**config.mk**
```make
export PLATFORM = ihp-sg13g2
export DESIGN_NAME = mult_accumulator_flat
export DESIGN_NICKNAME = d
export VERILOG_FILES = /design/src/rtl/mult_accumulator_if.sv /design/src/rtl/mult_accumulator.sv /design/src/flat_wrapper.sv
export SDC_FILE = /design/constraint.sdc
export NUM_CORES = 1
export LEC_CHECK = 0
export BUFFER_PORTS_ARGS = -buffer_cell sg13g2_buf_2
export CORE_MARGIN = 22
export CORE_UTILIZATION = 65
export CTS_CLUSTER_SIZE = 6
export DETAILED_ROUTE_END_ITERATION = 10
export GPL_TIMING_DRIVEN = 0
export PLACE_DENSITY = 0.95
export SYNTH_ARGS = -nofsm -noshare
export SYNTH_HDL_FRONTEND = slang
export SYNTH_SLANG_ARGS = --single-unit
```
**constraint.sdc**
```tcl
create_clock -name clk -period 5.2 [get_ports clk]
set_clock_uncertainty 0.05 [all_clocks]
set_input_delay 1.56 -clock clk [delete_from_list [all_inputs] [get_ports clk]]
set_output_delay 1.56 -clock clk [all_outputs]
set_load 0.1 [all_outputs]
```
**src/rtl/mult_accumulator_if.sv**
```systemverilog
`default_nettype none
// ---------------------------------------------------------------------------
// mult_accumulator_if : product-stream in / accumulated-sum out handshake bus
// Rev 1.0
// ---------------------------------------------------------------------------
interface mult_accumulator_if #(
  parameter int PROD_W = 32,
  parameter int ACC_W  = 40,
  parameter int CNT_W  = 16
);
  logic              in_valid;
  logic              in_ready;
  logic [PROD_W-1:0] in_prod;
  logic              in_last;
  logic              out_valid;
  logic              out_ready;
  logic [ACC_W-1:0]  out_acc;
  logic [CNT_W-1:0]  out_count;
  logic              out_ovf;

  modport master (
    output in_valid, in_prod, in_last, out_ready,
    input  in_ready, out_valid, out_acc, out_count, out_ovf
  );

  modport slave (
    input  in_valid, in_prod, in_last, out_ready,
    output in_ready, out_valid, out_acc, out_count, out_ovf
  );
endinterface
`default_nettype wire

```
**src/rtl/mult_accumulator.sv**
```systemverilog
`default_nettype none
// ---------------------------------------------------------------------------
// mult_accumulator : signed product-stream accumulator with optional clamping
// Rev 1.0
// ---------------------------------------------------------------------------
module mult_accumulator #(
  parameter int PROD_W = 32,
  parameter int ACC_W  = 40,
  parameter int CNT_W  = 16,
  parameter bit SAT    = 1'b1
) (
  input  logic                clk,
  input  logic                rst_n,
  input  logic                clear,
  mult_accumulator_if.slave   bus
);

  typedef enum logic [0:0] {
    ACCUM = 1'b0,
    HOLD  = 1'b1
  } state_t;

  localparam logic [ACC_W-1:0] ACC_MAX = {1'b0, {(ACC_W-1){1'b1}}};
  localparam logic [ACC_W-1:0] ACC_MIN = {1'b1, {(ACC_W-1){1'b0}}};

  state_t             state_q, state_d;
  logic [ACC_W-1:0]   acc_q, acc_d;
  logic [CNT_W-1:0]   count_q, count_d;
  logic               ovf_q, ovf_d;
  logic [ACC_W-1:0]   out_acc_q, out_acc_d;
  logic [CNT_W-1:0]   out_count_q, out_count_d;
  logic               out_ovf_q, out_ovf_d;

  logic [ACC_W-1:0]   prod_ext;
  logic [ACC_W-1:0]   sum;
  logic               add_ovf;
  logic [ACC_W-1:0]   acc_next;
  logic [CNT_W-1:0]   cnt_inc;
  logic               beat;

  assign prod_ext = ACC_W'($signed(bus.in_prod));
  assign sum      = acc_q + prod_ext;
  // Overflow only when both operands share a sign and the sum's sign differs.
  assign add_ovf  = (acc_q[ACC_W-1] == prod_ext[ACC_W-1]) && (sum[ACC_W-1] != acc_q[ACC_W-1]);
  assign acc_next = (add_ovf && SAT) ? (acc_q[ACC_W-1] ? ACC_MIN : ACC_MAX) : sum;
  assign cnt_inc  = (&count_q) ? count_q : count_q + CNT_W'(1);

  assign bus.in_ready  = (state_q == ACCUM) && rst_n;
  assign beat          = bus.in_valid && bus.in_ready;
  assign bus.out_valid = (state_q == HOLD);
  assign bus.out_acc   = out_acc_q;
  assign bus.out_count = out_count_q;
  assign bus.out_ovf   = out_ovf_q;

  always_comb begin
    state_d     = state_q;
    acc_d       = acc_q;
    count_d     = count_q;
    ovf_d       = ovf_q;
    out_acc_d   = out_acc_q;
    out_count_d = out_count_q;
    out_ovf_d   = out_ovf_q;

    if (clear) begin
      state_d = ACCUM;
      acc_d   = '0;
      count_d = '0;
      ovf_d   = 1'b0;
      // A beat coinciding with clear becomes the first beat of a new packet.
      if (state_q == ACCUM && beat) begin
        acc_d   = prod_ext;
        count_d = CNT_W'(1);
        if (bus.in_last) begin
          state_d     = HOLD;
          out_acc_d   = prod_ext;
          out_count_d = CNT_W'(1);
          out_ovf_d   = 1'b0;
        end
      end
    end else begin
      case (state_q)
        ACCUM: begin
          if (beat) begin
            acc_d   = acc_next;
            count_d = cnt_inc;
            ovf_d   = ovf_q | add_ovf;
            if (bus.in_last) begin
              state_d     = HOLD;
              out_acc_d   = acc_next;
              out_count_d = cnt_inc;
              out_ovf_d   = ovf_q | add_ovf;
            end
          end
        end
        HOLD: begin
          if (bus.out_ready) begin
            state_d = ACCUM;
            acc_d   = '0;
            count_d = '0;
            ovf_d   = 1'b0;
          end
        end
        default: state_d = ACCUM;
      endcase
    end
  end

  always_ff @(posedge clk) begin
    if (!rst_n) begin
      state_q     <= ACCUM;
      acc_q       <= '0;
      count_q     <= '0;
      ovf_q       <= 1'b0;
      out_acc_q   <= '0;
      out_count_q <= '0;
      out_ovf_q   <= 1'b0;
    end else begin
      state_q     <= state_d;
      acc_q       <= acc_d;
      count_q     <= count_d;
      ovf_q       <= ovf_d;
      out_acc_q   <= out_acc_d;
      out_count_q <= out_count_d;
      out_ovf_q   <= out_ovf_d;
    end
  end

endmodule
`default_nettype wire

```
**src/flat_wrapper.sv**
```systemverilog
// flat-port wrapper written by rule: the top's interface ports become plain ports
module mult_accumulator_flat 
#(
  parameter int PROD_W = 32,
  parameter int ACC_W  = 40,
  parameter int CNT_W  = 16,
  parameter bit SAT    = 1'b1
)
  (clk, rst_n, clear, bus_in_valid, bus_in_prod, bus_in_last, bus_out_ready, bus_in_ready, bus_out_valid, bus_out_acc, bus_out_count, bus_out_ovf);
  mult_accumulator_if #(.PROD_W(PROD_W), .ACC_W(ACC_W), .CNT_W(CNT_W)) bus_i ();
  input  logic clk;
  input  logic rst_n;
  input  logic clear;
  input wire logic [$bits(bus_i.in_valid)-1:0] bus_in_valid;
  input wire logic [$bits(bus_i.in_prod)-1:0] bus_in_prod;
  input wire logic [$bits(bus_i.in_last)-1:0] bus_in_last;
  input wire logic [$bits(bus_i.out_ready)-1:0] bus_out_ready;
  output wire logic [$bits(bus_i.in_ready)-1:0] bus_in_ready;
  output wire logic [$bits(bus_i.out_valid)-1:0] bus_out_valid;
  output wire logic [$bits(bus_i.out_acc)-1:0] bus_out_acc;
  output wire logic [$bits(bus_i.out_count)-1:0] bus_out_count;
  output wire logic [$bits(bus_i.out_ovf)-1:0] bus_out_ovf;
  assign bus_i.in_valid = bus_in_valid;
  assign bus_i.in_prod = bus_in_prod;
  assign bus_i.in_last = bus_in_last;
  assign bus_i.out_ready = bus_out_ready;
  assign bus_in_ready = bus_i.in_ready;
  assign bus_out_valid = bus_i.out_valid;
  assign bus_out_acc = bus_i.out_acc;
  assign bus_out_count = bus_i.out_count;
  assign bus_out_ovf = bus_i.out_ovf;
  mult_accumulator #(.PROD_W(PROD_W), .ACC_W(ACC_W), .CNT_W(CNT_W), .SAT(SAT)) u_core (.clk(clk), .rst_n(rst_n), .clear(clear), .bus(bus_i));
endmodule
```
**ihp-sg13g2_excerpts/config.mk**
```make
# Excerpt of ihp-sg13g2/config.mk
# A value set with ?= is a default, which the design's own settings replace.
export DONT_USE_CELLS += \
sg13g2_lgcp_1 \
sg13g2_sighold \
sg13g2_slgcp_1 \
sg13g2_dfrbp_2
export IO_PLACER_V ?= Metal2
export IO_PLACER_H ?= Metal3
export MIN_ROUTING_LAYER    ?= Metal2
export MAX_ROUTING_LAYER    ?= Metal5
```
**ihp-sg13g2_excerpts/tech.lef**
```lef
# Excerpt of ihp-sg13g2/lef/sg13g2_tech.lef
LAYER Metal1
  TYPE ROUTING ;
  DIRECTION HORIZONTAL ;
  PITCH 0.42 ;
  WIDTH 0.16 ;
END Metal1
LAYER Metal2
  TYPE ROUTING ;
  DIRECTION VERTICAL ;
  PITCH 0.48 ;
  WIDTH 0.20 ;
END Metal2
LAYER Metal3
  TYPE ROUTING ;
  DIRECTION HORIZONTAL ;
  PITCH 0.42 ;
  WIDTH 0.20 ;
END Metal3
LAYER Metal4
  TYPE ROUTING ;
  DIRECTION VERTICAL ;
  PITCH 0.48 ;
  WIDTH 0.20 ;
END Metal4
LAYER Metal5
  TYPE ROUTING ;
  DIRECTION HORIZONTAL ;
  PITCH 0.42 ;
  WIDTH 0.20 ;
END Metal5
# Excerpt of ihp-sg13g2/lef/sg13g2_stdcell.lef
SITE CoreSite
  CLASS CORE ;
  SIZE 0.48 BY 3.78 ;
END CoreSite
```
**ihp-sg13g2_excerpts/setRC.tcl**
```tcl
# Excerpt of ihp-sg13g2/setRC.tcl
# Resistance in kohm and capacitance in pF, per um of wire. Final timing uses extracted values instead.
set_layer_rc -layer Metal2 -resistance 2.53519E-03 -capacitance 1.69121E-04
set_layer_rc -layer Metal3 -resistance 1.54329E-03 -capacitance 1.82832E-04
set_layer_rc -layer Metal4 -resistance 6.31424E-04 -capacitance 1.66454E-04
set_layer_rc -layer Metal5 -resistance 6.84051E-04 -capacitance 8.57431E-05
set_wire_rc -signal -resistance 2.07259E-03 -capacitance 1.73072E-04
set_wire_rc -clock -resistance 2.48603E-03 -capacitance 1.44812E-04
```
**ihp-sg13g2_excerpts/cells.lib**
```liberty
/* Excerpt of the cell library that the flow read, with its values unchanged. It holds, for a
   selection of cell families, the type with the most instances after synthesis of the first run. It
   also covers part of the worst setup path after synthesis of the first run. Delay tables are given
   for some arcs of that path. Further tables are examples, with their first few index points only.
   Other cells, attributes and tables are omitted. */
/* ihp-sg13g2/lib/sg13g2_stdcell_typ_1p20V_25C.lib */
library (sg13g2_stdcell_typ_1p20V_25C) {
  delay_model : table_lookup;
  capacitive_load_unit (1,pf);
  leakage_power_unit : "1pW";
  time_unit : "1ns";
  voltage_unit : "1V";
  nom_temperature : 25;
  nom_voltage : 1.2;
  operating_conditions (sg13g2_stdcell_typ_1p20V_25C) {
    process : 1;
    temperature : 25;
    voltage : 1.2;
  }
  power_lut_template (POWER_7x7ds1) {
    variable_1 : input_transition_time;
    variable_2 : total_output_net_capacitance;
  }
  lu_table_template (TIMING_DELAY_7x7ds1) {
    variable_1 : input_net_transition;
    variable_2 : total_output_net_capacitance;
  }
  cell (sg13g2_a21oi_1) {
    area : 9.072;
    cell_leakage_power : 114.477;
    pin (Y) {
      direction : "output";
      function : "!((A1*A2)+B1)";
      max_capacitance : 0.3;
    }
    pin (A1) {
      direction : "input";
      capacitance : 0.00301392;
    }
    pin (A2) {
      direction : "input";
      capacitance : 0.00304949;
    }
    pin (B1) {
      direction : "input";
      capacitance : 0.00287829;
    }
  }
  cell (sg13g2_buf_1) {
    area : 7.2576;
    pin (X) {
      direction : "output";
      function : "A";
      max_capacitance : 0.3;
      timing () {
        related_pin : "A";
        timing_sense : positive_unate;
        timing_type : combinational;
        cell_rise (TIMING_DELAY_7x7ds1) {
          index_1 ("0.0186, 0.0966, 0.174, 0.3294, 0.6408, 1.263, 2.5074");
          index_2 ("0.001, 0.0234, 0.039, 0.0648, 0.108, 0.18, 0.3");
          values ( \
            "0.0497009, 0.115315, 0.158891, 0.230819, 0.350969, 0.551218, 0.884669", \
            "0.0829743, 0.149228, 0.192875, 0.26469, 0.385024, 0.585176, 0.91895", \
            "0.103788, 0.170779, 0.214343, 0.286279, 0.406452, 0.606907, 0.940268", \
            "0.132908, 0.202704, 0.246186, 0.317797, 0.437829, 0.63809, 0.971759", \
            "0.172056, 0.249008, 0.292117, 0.363637, 0.483223, 0.683356, 1.01661", \
            "0.224761, 0.315172, 0.358203, 0.429152, 0.5489, 0.747993, 1.08054", \
            "0.295565, 0.406667, 0.45348, 0.525325, 0.64542, 0.845755, 1.1786" \
          );
        }
      }
    }
    pin (A) {
      direction : "input";
      capacitance : 0.00226339;
    }
  }
  cell (sg13g2_inv_1) {
    area : 5.4432;
    pin (Y) {
      direction : "output";
      function : "!(A)";
      max_capacitance : 0.3;
      timing () {
        related_pin : "A";
        timing_sense : negative_unate;
        timing_type : combinational;
        cell_fall (TIMING_DELAY_7x7ds1) {
          index_1 ("0.0186, 0.0966, 0.174, 0.3294, 0.6408, 1.263, 2.5074");
          index_2 ("0.001, 0.0234, 0.039, 0.0648, 0.108, 0.18, 0.3");
          values ( \
            "0.0198838, 0.0721482, 0.106608, 0.163526, 0.258838, 0.417664, 0.68239", \
            "0.0396842, 0.11785, 0.155482, 0.21366, 0.309006, 0.467732, 0.732414", \
            "0.0504068, 0.151895, 0.196172, 0.259858, 0.357974, 0.517016, 0.781368", \
            "0.0639681, 0.20284, 0.259958, 0.33725, 0.447722, 0.613551, 0.87889", \
            "0.0825663, 0.278092, 0.355484, 0.457674, 0.59548, 0.788178, 1.07181", \
            "0.10692, 0.382434, 0.493138, 0.633677, 0.820791, 1.06594, 1.40599", \
            "0.138582, 0.518518, 0.678865, 0.883179, 1.1421, 1.4823, 1.92415" \
          );
        }
      }
    }
    pin (A) {
      direction : "input";
      capacitance : 0.00286745;
    }
  }
  cell (sg13g2_nor2_1) {
    area : 7.2576;
    cell_leakage_power : 82.9235;
    pin (Y) {
      direction : "output";
      function : "!(A+B)";
      max_capacitance : 0.3;
      timing () {
        related_pin : "B";
        timing_sense : negative_unate;
        timing_type : combinational;
        cell_rise (TIMING_DELAY_7x7ds1) {
          index_1 ("0.0186, 0.0966, 0.174, 0.3294, 0.6408, 1.263, 2.5074");
          index_2 ("0.001, 0.0234, 0.039, 0.0648, 0.108, 0.18, 0.3");
          values ( \
            "0.0354437, 0.167884, 0.257977, 0.406183, 0.654438, 1.06774, 1.75696", \
            "0.0583183, 0.203188, 0.293381, 0.442158, 0.690831, 1.10461, 1.79402", \
            "0.0706742, 0.236449, 0.327929, 0.476635, 0.725244, 1.14, 1.82824", \
            "0.0875366, 0.294866, 0.395804, 0.54924, 0.798443, 1.21217, 1.90141", \
            "0.110238, 0.382659, 0.507416, 0.682432, 0.944948, 1.36212, 2.05097", \
            "0.139966, 0.503209, 0.664244, 0.885028, 1.19355, 1.64636, 2.34522", \
            "0.178398, 0.659607, 0.878351, 1.16965, 1.5666, 2.11326, 2.89652" \
          );
        }
      }
    }
    pin (A) {
      direction : "input";
      capacitance : 0.00304068;
    }
    pin (B) {
      direction : "input";
      capacitance : 0.00291906;
    }
  }
  cell (sg13g2_o21ai_1) {
    area : 9.072;
    cell_leakage_power : 126.64;
    pin (Y) {
      direction : "output";
      function : "!((A1+A2)*B1)";
      max_capacitance : 0.3;
      internal_power () {
        related_pin : "B1";
        rise_power (POWER_7x7ds1) {
          index_1 ("0.0186, 0.0966");
          index_2 ("0.001, 0.0234, 0.039");
          values ( \
            "0.00172614, 0.00224959, 0.00224182", \
            "0.00156982, 0.00200902, 0.00204874" \
          );
        }
      }
    }
    pin (A1) {
      direction : "input";
      capacitance : 0.00337155;
    }
    pin (A2) {
      direction : "input";
      capacitance : 0.0033406;
    }
    pin (B1) {
      direction : "input";
      capacitance : 0.00320963;
    }
  }
}
```
[Word-level counts from Yosys, hierarchy flattened]
Index checks and enable logic that the tools add are counted.
Widths: inputs -> output; s select.
Operators by class
  add/sub/neg operators: 2
  equal/unequal tests: 8
  multiplexer cells: 40
  bitwise operators: 3
  reduce and logical (&&, ||, !) cells: 10
Operator list (count)
  $mux 40: 12
  $mux 16: 10
  $pmux 40 s2: 1
  $add 40x40->40: 1
  $pmux 16 s2: 1
  $add 16x1->16 const B: 1
  $reduce_and 16->1: 1
  $mux 1: 14
  $logic_and 1x1->1: 4
  $ne 2x1->1 const B: 2
  $ne 2x2->1 const B: 2
  $pmux 1 s2: 2
  $reduce_and 2->1: 2
  $reduce_and 4->1: 1
  $ne 3x2->1 const B: 1
  $ne 3x3->1 const B: 1
  $not 1->1: 2
  $reduce_bool 2->1: 1
  $reduce_or 2->1: 1
  $eq 1x1->1: 1
  $ne 1x1->1: 1
  $or 1x1->1: 1
Storage, ports and cells
  flip-flop bits (word level): 115
  output and inout bits: 59

[Longest topological paths before layout]
Gate-level depths: netlist of the first run.
  word-level depth: 8
  gate-level depth with buffers: 19

[Worst setup path before layout of the first run]
No wires, ideal clock.
  path kind: in2out
  start: input rst_n
  end: output bus_in_ready
  arrival time: 2368 ps
  data required time: 3590 ps
  slack: 1222 ps
  stages on the path: 3
  cells stage by stage: buf_1 > inv_1 > nor2_1
Between the ends
  cells in the longest elaborated chain, start to end: 1
Ends and longest elaborated chain
  from (decl): line flat_wrapper.sv:12  | input logic rst_n;
  $logic_and 1x1->1: line mult_accumulator.sv:48  | assign bus.in_ready = (state_q == ACCUM) && rst_n;
  to (decl): line flat_wrapper.sv:18  | output wire logic [$bits(bus_i.in_ready)-1:0] bus_in_ready;
Every way passes these cells.

[Worst setup path in the final report of the first run]
  start: input bus_in_prod[13]
  end: register u_core.acc_q[21]
Between the ends
  cells in the longest elaborated chain, start to end: 7
Ends and longest elaborated chain
  from (decl): line flat_wrapper.sv:15  | input wire logic [$bits(bus_i.in_prod)-1:0] bus_in_prod;
  $add 40x40->40 (*): line mult_accumulator.sv:42  | assign sum = acc_q + prod_ext;
  $ne 1x1->1: line mult_accumulator.sv:44  | assign add_ovf = (acc_q[ACC_W-1] == prod_ext[ACC_W-1]) && (sum[ACC_W-1] != acc_q[ACC_W-1]);
  $logic_and 1x1->1: line mult_accumulator.sv:44
  $mux 40 (*): line mult_accumulator.sv:45  | assign acc_next = (add_ovf && SAT) ? (acc_q[ACC_W-1] ? ACC_MIN : ACC_MAX) : sum;
  $mux 40 (*): line mult_accumulator.sv:83  | if (beat) begin
  $pmux 40 s2 (*): line mult_accumulator.sv:81  | case (state_q)
  $mux 40 (*): line mult_accumulator.sv:64  | if (clear) begin
  to (signal assigned): line mult_accumulator.sv:111  | acc_q <= '0;
  to (signal assigned): line mult_accumulator.sv:119  | acc_q <= acc_d;
  to (decl): line mult_accumulator.sv:27  | logic [ACC_W-1:0] acc_q, acc_d;
Mark *: on every way between the ends. The rest lies on a longest branch, timed or not. The select of a mux whose other input is x is not followed.
A chain may end at the register's enable or synchronous reset.

[Use of the excerpt's cells after synthesis of the first run]
Cells by type
  o21ai_1: count 146, total area 1324.5 µm²
  a21oi_1: count 141, total area 1279.2 µm²
  nor2_1: count 124, total area 899.9 µm²
  buf_1: count 67, total area 486.3 µm²
  inv_1: count 47, total area 255.8 µm²
  other types (38): count 669, total area 12065.6 µm²
  all cells: count 1194, total area 16311.3 µm²

[Slew, load and delay along the worst setup path after synthesis of the first run]
No wires, ideal clock.
Launch
  path kind: in2out
  input arrival: 1.5600 ns
Arc by arc
  buf_1: pins A->X, transitions rise->rise, input slew 0.0000 ns, fanout 8, load 0.0230 pF, cell delay 0.1060 ns, output arrival 1.6660 ns
  inv_1: pins A->Y, transitions rise->fall, input slew 0.1019 ns, fanout 3, load 0.0082 pF, cell delay 0.0659 ns, output arrival 1.7319 ns
  nor2_1: pins B->Y, transitions fall->rise, input slew 0.0464 ns, fanout 2, load 0.1026 pF, cell delay 0.6363 ns, output arrival 2.3682 ns
End of the path
  arrival time: 2.3682 ns
  data required time: 3.5900 ns
  slack: 1.2218 ns

==> flow_metrics.tcl, run 1 <==
set metrics [dict create \
    status "finished with violations" \
    violations "fanout limit" \
    worstHoldEndpoint "u_core.bus.out_acc[39]" \
    regArea_um2 5630 \
    htree_levels 5 \
    timing.rr.start "u_core.acc_q[25]" \
    fin_crit_sh_pct 86.2 \
    fanout_violations 1 \
    cp-start-kind "input port" \
    dpl_cell_area_um2 18300 \
    worstHoldPathCells 2 \
    postLayoutCellArea_um2 19900 \
    end_kind "register" \
    rows 41 \
    synth_seq_area_share_pct 34.5 \
    setup_ws_ns 0.717 \
    hold_path.class "reg -> reg" \
    synthFlopType "dfrbpq_1" \
    fmax_ghz 0.223 \
    dieArea_um2 41000 \
    ys_warn_count 1 \
    area_delta_synth_final_pct 21.7 \
    criticalPathCategory "in -> reg" \
    first_pass_iters 5 \
    dp_hpwl_um 36100 \
    synthDistinctLibCells 43 \
    path_max_fanout 8 \
    drv_cap 0 \
    antenna_found_initial 0 \
    cts_buffers 49 \
    cts_tree "done" \
    worstPathCellList "buf_8, buf_1, xor2_1, nor2b_2, nand4_1, a21o_1, nand3_1, buf_8, a221oi_1, o21ai_1, buf_2, buf_1, buf_4, buf_1, buf_2, buf_1, nand3_1, a221oi_1" \
    worst_hold_slack_ns 0.239 \
    leakage_nw 448 \
    viasPerCell 7.23 \
    grtUsageTotal_pct 15.8 \
    drv_slew 0 \
    core_um2 24500 \
    wl_metal2_um 20300 \
    die_w_um 202 \
    routabilityCongestion 0.538 \
    cts_resized 0 \
    crit_arrival_ns 4.65 \
    synth.avg_cell_area_um2 13.7 \
    cts.sinks 115 \
    placed_cells 1448 \
    peakVddDrop_mv 6.04 \
    setup_viol 0 \
    hp-start "u_core.bus.out_acc[39]" \
    fin_tns_setup_ns 0 \
    drcViolationCount 0 \
    post-place-ws_ns 0.578 \
    cp_slowest_stage_delay_ns 0.26 \
    r2r_cells 16 \
    period_needed_ns 4.48 \
    multi_input_area_um2 8910 \
    grt_setup_unrepaired "false" \
    wl_per_cell_um 33.1 \
    drt_wl_total_um 50000 \
    drive_gt1_share_pct 13.3 \
    fillers 927 \
    clock_latency_ns 0.37 \
    power_mw 3.14 \
    antenna_cells 0 \
    cellPowerDensity_nw_per_um2 158 \
    stdcell_count 1510 \
    finalHoldViolCount 0 \
    syn_area_um2 16300 \
    initial_core_util_pct 66.7 \
    grt-ovfl-total 0 \
    regToRegSetupSlack_ns 1.76 \
    ant_nets 0 \
    wl_metal3_um 20400 \
    clk_pin_slew_ns 0.02 \
    fp.dieH_um 202 \
    clockBufferDepth 3 \
    worstMarginPinSlew_ns 0.475 \
    grt_pass1_wl_um 73900 \
    syn_inst 1194 \
    num_io_pins 97 \
    synth-seq-cells 115 \
    fin_nets 1537 \
    wl_metal4_um 8470 \
    maxSlewHeadroom_pct 81.0 \
    crit_top_cell "buf_1" \
    utilization_pct 81.1 \
    initialDrtViolationCount 1470 \
    cpMaxStageDelayCell "buf_1" \
    grt_pass1_vias 10100 \
    cts_root_buf "buf_8" \
    via_count 10900 \
    tap-cell-count 0 \
    postCtsSetupRepairBufs 0 \
    required_ns 5.37 \
    numPortBuffers 69 \
    hold_buffers 0 \
    timing.rr.end "u_core.acc_q[21]" \
    grt_max_degree 17 \
]
[worst max-delay path: cells and delay by family]
family | cells | cell delay (ns)
buffers and inverters | 9 | 1.61
AND/OR/NAND/NOR | 4 | 0.57
AO/OA/AOI/OAI | 4 | 0.69
XOR/XNOR | 1 | 0.20
[report_power, final]
group,internal [mW],switching [mW]
combinational,0.186,0.369
clock,0.918,0.381
sequential,1.26,0.0240
total,2.36,0.774
[cells in the mapped netlist, types with 8 or more instances]
library cell | instances | area (um2)
a21oi_1 | 141 | 1280
nand2b_1 | 22 | 200
and2_1 | 28 | 254
nand3b_1 | 8 | 102
buf_1 | 67 | 486
buf_2 | 26 | 236
nor2_1 | 124 | 900
nand2_1 | 87 | 631
and3_1 | 13 | 165
xnor2_1 | 44 | 639
inv_1 | 47 | 256
buf_4 | 16 | 232
nand4_1 | 8 | 87.1
or3_1 | 8 | 102
nand3_1 | 25 | 227
buf_8 | 23 | 543
o21ai_1 | 146 | 1320
xor2_1 | 30 | 435
dfrbpq_1 | 115 | 5630
a21o_1 | 35 | 445
nor4_1 | 11 | 120
a221oi_1 | 36 | 523
or2_1 | 9 | 81.6
a22oi_1 | 51 | 553
nor3_1 | 37 | 336
[placed cells by master, fill, tap and decap left out, types with 4 or more instances in the layout]
master | netlist | routed
buf_16 | 0 | 16
a21oi_1 | 141 | 141
nor3_1 | 37 | 37
and2_1 | 28 | 28
nor2_1 | 124 | 124
dfrbpq_1 | 115 | 115
nand3_1 | 25 | 25
buf_8 | 23 | 56
nand2b_1 | 22 | 22
xnor2_1 | 44 | 44
mux2_1 | 4 | 4
and4_1 | 5 | 5
buf_1 | 67 | 138
or3_1 | 8 | 8
inv_1 | 47 | 60
nand4_1 | 8 | 8
nor2b_1 | 5 | 5
buf_2 | 26 | 95
nor4_1 | 11 | 11
a21o_1 | 35 | 35
a221oi_1 | 36 | 36
and3_1 | 13 | 13
a22oi_1 | 51 | 51
nand3b_1 | 8 | 8
o21ai_1 | 146 | 146
buf_4 | 16 | 16
nand2_1 | 87 | 87
xor2_1 | 30 | 30
or2_1 | 9 | 9
tiehi | 1 | 115
[cells by family (layout without fill, tap and decap cells)]
logic type	Yosys count	in the layout	share of synthesized area, %
AOI/OAI and AO/OA	411	411	25.5
and+or+nand+nor	408	408	22.0
buffers and inverters	180	382	10.8
DFF	115	115	34.5
xor gates and xnor gates	74	74	6.59
muxes	5	5	0.567
other	1	115	0.0445
[layer usage]
metal	vias up	global-route usage, %	share of wire, %
Metal3	1161	23.4	41
Metal4	129	4.59	17
Metal5	-	0.151	1.7
Metal1	4756	-	-
Metal2	4876	37.1	41
[state kept, by name, summed over array words and instances (netlist names)]
register,flops
u_core.bus.out_acc,40
u_core.bus.out_valid,1
u_core.bus.out_ovf,1
u_core.bus.out_count,16
u_core.count_q,16
u_core.acc_q,40
u_core.ovf_q,1
[area by class of cell]
class                           count  area share, %
Tie cell                          115           4.20
Clock buffer                       49           7.57
Multi-Input combinational cell    898           44.8
Clock inverter                     13          0.356
Buffer                            133           7.61
Timing Repair Buffer              140           5.75
Sequential cell                   115           28.4
Inverter                           47           1.29
[worst max-delay path by stage]
stage,startpoint,to,cells past startpoint
final,bus_in_prod[13],u_core.acc_q[21],18
after global routing,bus_in_prod[13],u_core.acc_q[21],18
after CTS,bus_in_prod[13],u_core.acc_q[21],18
after detailed placement,bus_in_prod[13],u_core.acc_q[21],18
after global placement,bus_in_prod[7],u_core.bus.out_acc[26],14
after floorplan,rst_n,bus_in_ready,3
Power figures use the tool's default switching activity.
==> run 2, diff against run 1 <==
Settings changed: ABC_AREA set to 1.
==> flow_metrics.tcl, run 2 <==
set metrics [dict create \
    criticalPathCategory "in -> out" \
    final_common_cell "nand2_1" \
    via_count 8823 \
    drv_cap 0 \
    crit_start "rst_n" \
    cp-start-kind "input port" \
    synthTopCellsByCount "nand2_1 (250), a21oi_1 (209), dfrbpq_1 (115)" \
    synth_seq_area_share_pct 38.4 \
    setup_viol 0 \
    drv_slew 0 \
    syn_inst 1139 \
    antenna_found_initial 0 \
    drcViolationCount 0 \
    p_sw_uw 733 \
    numPortBuffers 93 \
    clock_latency_ns 0.37 \
    initial_core_util_pct 66.4 \
    htree_levels 5 \
    status "finished with violations" \
    path_max_fanout 8 \
    maxSlewHeadroom_pct 88.5 \
    fmax_ghz 0.245 \
    worstHoldPathCells 2 \
    synth_area_leader_cell "dfrbpq_1" \
    clockBufferDepth 3 \
    fin_nets 1497 \
    period_needed_ns 4.09 \
    grt-ovfl-total 0 \
    metal2_usage_pct 34.3 \
    leakage_nw 375 \
    cts_tree "done" \
    fin_crit_sh_pct 78.6 \
    synthTopCellsByArea "dfrbpq_1 (38%), a21oi_1 (13%), nand2_1 (12%)" \
    fanout_violations 1 \
    viasPerCell 6.00 \
    ant_nets 0 \
    cts_root_buf "buf_8" \
    cts.sinks 115 \
    clk_pin_slew_ns 0.02 \
    worst_hold_slack_ns 0.254 \
    rows 39 \
    synthDistinctLibCells 31 \
    internal-power_mw 2.34 \
    grt.metal4_usage_pct 1.16 \
    core_um2 22100 \
    ys_warn_count 1 \
    antenna_cells 0 \
    endpoint "bus_in_ready" \
    finalHoldViolCount 0 \
    regArea_um2 5630 \
    cts_resized 0 \
    grt_max_degree 17 \
    grtUsageTotal_pct 13.1 \
    cts_buffers 49 \
    synth.avg_cell_area_um2 12.9 \
    grt_pass1_wl_um 56500 \
    synth-seq-cells 115 \
    end_kind "primary output" \
    seq_power_share_pct 41.8 \
    drive_gt1_share_pct 17.7 \
    netSwitchingFraction_pct 23.9 \
    cellPowerDensity_nw_per_um2 167 \
    timing.rr.start "u_core.acc_q[1]" \
    first_pass_iters 5 \
    clkPwrFrac_pct 42.1 \
    hold_path.class "reg -> reg" \
    use_metal3_pct 18.9 \
    crit_arrival_ns 2.48 \
    mostFrequentLayoutCells "nand2_1 (250), a21oi_1 (209), dfrbpq_1 (115), tiehi (115), buf_1 (112)" \
    required_ns 3.59 \
    fin_tns_setup_ns 0 \
    tap-cell-count 0 \
    fp.dieH_um 194 \
    yosysMostFrequentCell "nand2_1" \
    r2r_cells 31 \
    synthFlopType "dfrbpq_1" \
    violations "fanout limit" \
    yosysTopAreaCellShare_pct 38.4 \
    area_delta_synth_final_pct 25.2 \
    grt_pass1_vias 8434 \
    worstMarginPinSlew_ns 0.288 \
    initialDrtViolationCount 810 \
    timing.rr.end "u_core.bus.out_acc[25]" \
    fillers 859 \
    grt_setup_unrepaired "false" \
    comb_power_share_pct 16.1 \
    regToRegSetupSlack_ns 2.33 \
    num_io_pins 97 \
    drt_wl_total_um 36200 \
    peakVddDrop_mv 5.26 \
    multi_input_area_um2 7860 \
    hold_buffers 0 \
    die_w_um 194 \
    dieArea_um2 37700 \
    busiest_layer "Metal2" \
    routabilityCongestion 0.521 \
    dp_hpwl_um 27600 \
    postCtsSetupRepairBufs 0 \
    wl_per_cell_um 24.6 \
    syn_area_um2 14700 \
]
[run 2: metal layers]
metal / wire [um] / vias to the layer above
Metal5: 3 / -
Metal4: 3670 / 2
Metal3: 14900 / 539
Metal2: 17600 / 3967
Metal1: - / 4315
[run 2: per-stage QoR]
stage	cell area (um2)	util (%)	setup WS [ns]	power, mW	std cells
6_report	18400	83.2	1.11	3.07	1470
5_1_grt	18400	83.2	1.07	3.17	1470
4_1_cts	18400	83.2	1.13	3.06	1470
3_5_place_dp	16800	76.0	0.994	1.77	1408
3_3_place_gp	16300	74.0	1.24	1.73	1346
2_1_floorplan	15500	-	1.15	1.65	1253
[run 2: how the worst min path moves through the flow]
stage | startpoint | endpoint | slack, ns
5_1_grt | u_core.bus.out_count[2] | u_core.bus.out_count[2] | 0.27
6_report | u_core.bus.out_count[4] | u_core.bus.out_count[4] | 0.25
4_1_cts | u_core.bus.out_count[4] | u_core.bus.out_count[4] | 0.26
2_1_floorplan | u_core.ovf_q | u_core.ovf_q | 0.24
3_5_place_dp | u_core.bus.out_count[1] | u_core.bus.out_count[1] | 0.25
3_3_place_gp | u_core.bus.out_count[8] | u_core.bus.out_count[8] | 0.24
[run 2: logic make-up after synthesis]
| kind of cell | Yosys count | synth area share, % |
|---|---|---|
| DFF | 115 | 38.4 |
| buffers and inverters | 155 | 7.92 |
| AOI/OAI and AO/OA | 297 | 19.1 |
| and+or+nand+nor | 529 | 30.4 |
| other | 1 | 0.0495 |
| xor gates and xnor gates | 42 | 4.16 |
[run 2: cell type report]
| cell class | instances | share of cell area [%] |
|---|---|---|
| buffer | 62 | 3.54 |
| clock buffer | 49 | 8.19 |
| clock inverter | 13 | 0.385 |
| inverter | 93 | 2.79 |
| multi-input combinational | 868 | 42.8 |
| sequential | 115 | 30.7 |
| tie | 115 | 4.55 |
| timing repair buffer | 155 | 7.05 |
[run 2: critical path, cell delays in order]
cell	delay (ns)
buf_1	0.18
inv_1	0.17
buf_1	0.20
nor2_1	0.12
buf_2	0.25
[run 2: power by group through the flow]
| stage | clock network, mW | registers, mW | logic, mW |
|---|---|---|---|
| detailed placement | 0 | 1.29 | 0.475 |
| finish | 1.29 | 1.28 | 0.495 |
| CTS | 1.30 | 1.28 | 0.485 |
| floorplan | 0 | 1.34 | 0.309 |
| global route | 1.35 | 1.29 | 0.537 |
| global placement | 0 | 1.29 | 0.447 |
==> run 3, diff against run 2 <==
Settings changed: CORE_UTILIZATION 65 to 60, PLACE_DENSITY 0.95 to 0.91.
Clock period 5.2 ns to 3.82 ns, I/O delays scaled along.
==> flow_metrics.tcl, run 3 (synthesis results as in run 2) <==
set metrics [dict create \
    status "finished with violations" \
    cp_slowest_stage_delay_ns 0.20 \
    drt_wl_total_um 34600 \
    die_w_um 200 \
    internal-power_mw 3.18 \
    violations "fanout limit" \
    dp_hpwl_um 27600 \
    cts_tree "done" \
    area_delta_synth_final_pct 25.2 \
    core_um2 24200 \
    drive_gt1_share_pct 17.7 \
    antenna_found_initial 0 \
    worstMarginPinSlew_ns 0.282 \
    leakage_nw 490 \
    postCtsSetupRepairBufs 0 \
    rows 41 \
    required_ns 4.02 \
    clock_latency_ns 0.38 \
    setup_ws_ns 0.314 \
    path_max_fanout 8 \
    drv_cap 0 \
    cts_buffers 49 \
    crit_start "bus_in_prod[1]" \
    final_common_cell "nand2_1" \
    maxSlewHeadroom_pct 88.8 \
    clkPwrFrac_pct 42.1 \
    tap-cell-count 0 \
    grt_pass1_wl_um 54100 \
    grt-ovfl-total 0 \
    period_needed_ns 3.51 \
    utilization_pct 75.9 \
    netSwitchingFraction_pct 23.5 \
    fmax_ghz 0.285 \
    dieArea_um2 40100 \
    fp.dieH_um 200 \
    power_mw 4.16 \
    cp-start-kind "input port" \
    first_pass_iters 5 \
    stdcell_count 1470 \
    mostFrequentLayoutCells "nand2_1 (250), a21oi_1 (209), dfrbpq_1 (115), tiehi (115), buf_1 (112)" \
    routabilityCongestion 0.517 \
    post-place-ws_ns 0.0552 \
    cpMaxStageDelayCell "buf_1" \
    postLayoutCellArea_um2 18400 \
    via_count 8504 \
    fillers 1098 \
    grt_setup_unrepaired "false" \
    cts_resized 0 \
    viasPerCell 5.79 \
    peakVddDrop_mv 5.38 \
    fin_crit_sh_pct 91.8 \
    hold_buffers 0 \
    crit_arrival_ns 3.70 \
    hp-start "u_core.bus.out_count[4]" \
    critPathTopFamily "simple AND/OR/NAND/NOR gates" \
    grtUsageTotal_pct 11.7 \
    wl_per_cell_um 23.6 \
    hold_path.class "reg -> reg" \
    initialDrtViolationCount 566 \
    drcViolationCount 0 \
    grt_max_degree 17 \
    worst_hold_slack_ns 0.253 \
    end_kind "register" \
    finalHoldViolCount 0 \
    initial_core_util_pct 60.7 \
    p_sw_uw 976 \
    placed_cells 1408 \
    drv_slew 0 \
    num_io_pins 97 \
    ant_nets 0 \
    dpl_cell_area_um2 16800 \
    clockBufferDepth 3 \
    comb_power_share_pct 15.9 \
    criticalPathCategory "in -> reg" \
    htree_levels 5 \
    path_buf_inv 3 \
    fin_tns_setup_ns 0 \
    timing.rr.start "u_core.acc_q[1]" \
    cts_root_buf "buf_8" \
    crit_top_cell "nand2_2" \
    clk_pin_slew_ns 0.03 \
    fin_nets 1497 \
    seq_power_share_pct 42.0 \
    setup_viol 0 \
    cellPowerDensity_nw_per_um2 227 \
    fanout_violations 1 \
    antenna_cells 0 \
    grt_pass1_vias 8223 \
    cts.sinks 115 \
    numPortBuffers 93 \
]
==> run 3: tightest hold or removal path, cell delays in order (launching register included) <==
cell and delay, ns:
dfrbpq_1 0.17, nand2_1 0.04, a21oi_1 0.05
==> run 3: path summary, 6_finish.rpt <==
check / endpoint / slack, ns / depth (start not counted)
max: u_core.acc_q[19] / 0.31 / 32
min: u_core.bus.out_count[4] / 0.25 / 2
max reg2reg: u_core.acc_q[19] / 0.96 / 31
min reg2reg: u_core.bus.out_count[4] / 0.25 / 2
==> run 3: per-layer routing <==
| layer | wire length (um) | GRT usage [%] |
|---|---|---|
| Metal5 | 0 | 0 |
| Metal4 | 2390 | 0.327 |
| Metal3 | 14300 | 17.1 |
| Metal2 | 18000 | 31.0 |
==> run 3: cell type report <==
cell class | instances | area, um2 | share of cell area (%)
timing repair buffer | 155 | 1290 | 7.05
clock inverter | 13 | 70.8 | 0.385
buffer | 62 | 650 | 3.54
sequential | 115 | 5630 | 30.7
inverter | 93 | 512 | 2.79
clock buffer | 49 | 1500 | 8.19
multi-input combinational | 868 | 7860 | 42.8
tie | 115 | 835 | 4.55
==> run 3: power groups by stage <==
| stage | Combinational [mW] | Clock (mW) | Sequential (mW) |
|---|---|---|---|
| floorplan | 0.420 | 0 | 1.82 |
| global placement | 0.610 | 0 | 1.75 |
| detailed placement | 0.642 | 0 | 1.76 |
| CTS | 0.650 | 1.76 | 1.74 |
| global route | 0.723 | 1.83 | 1.75 |
| finish | 0.661 | 1.75 | 1.75 |
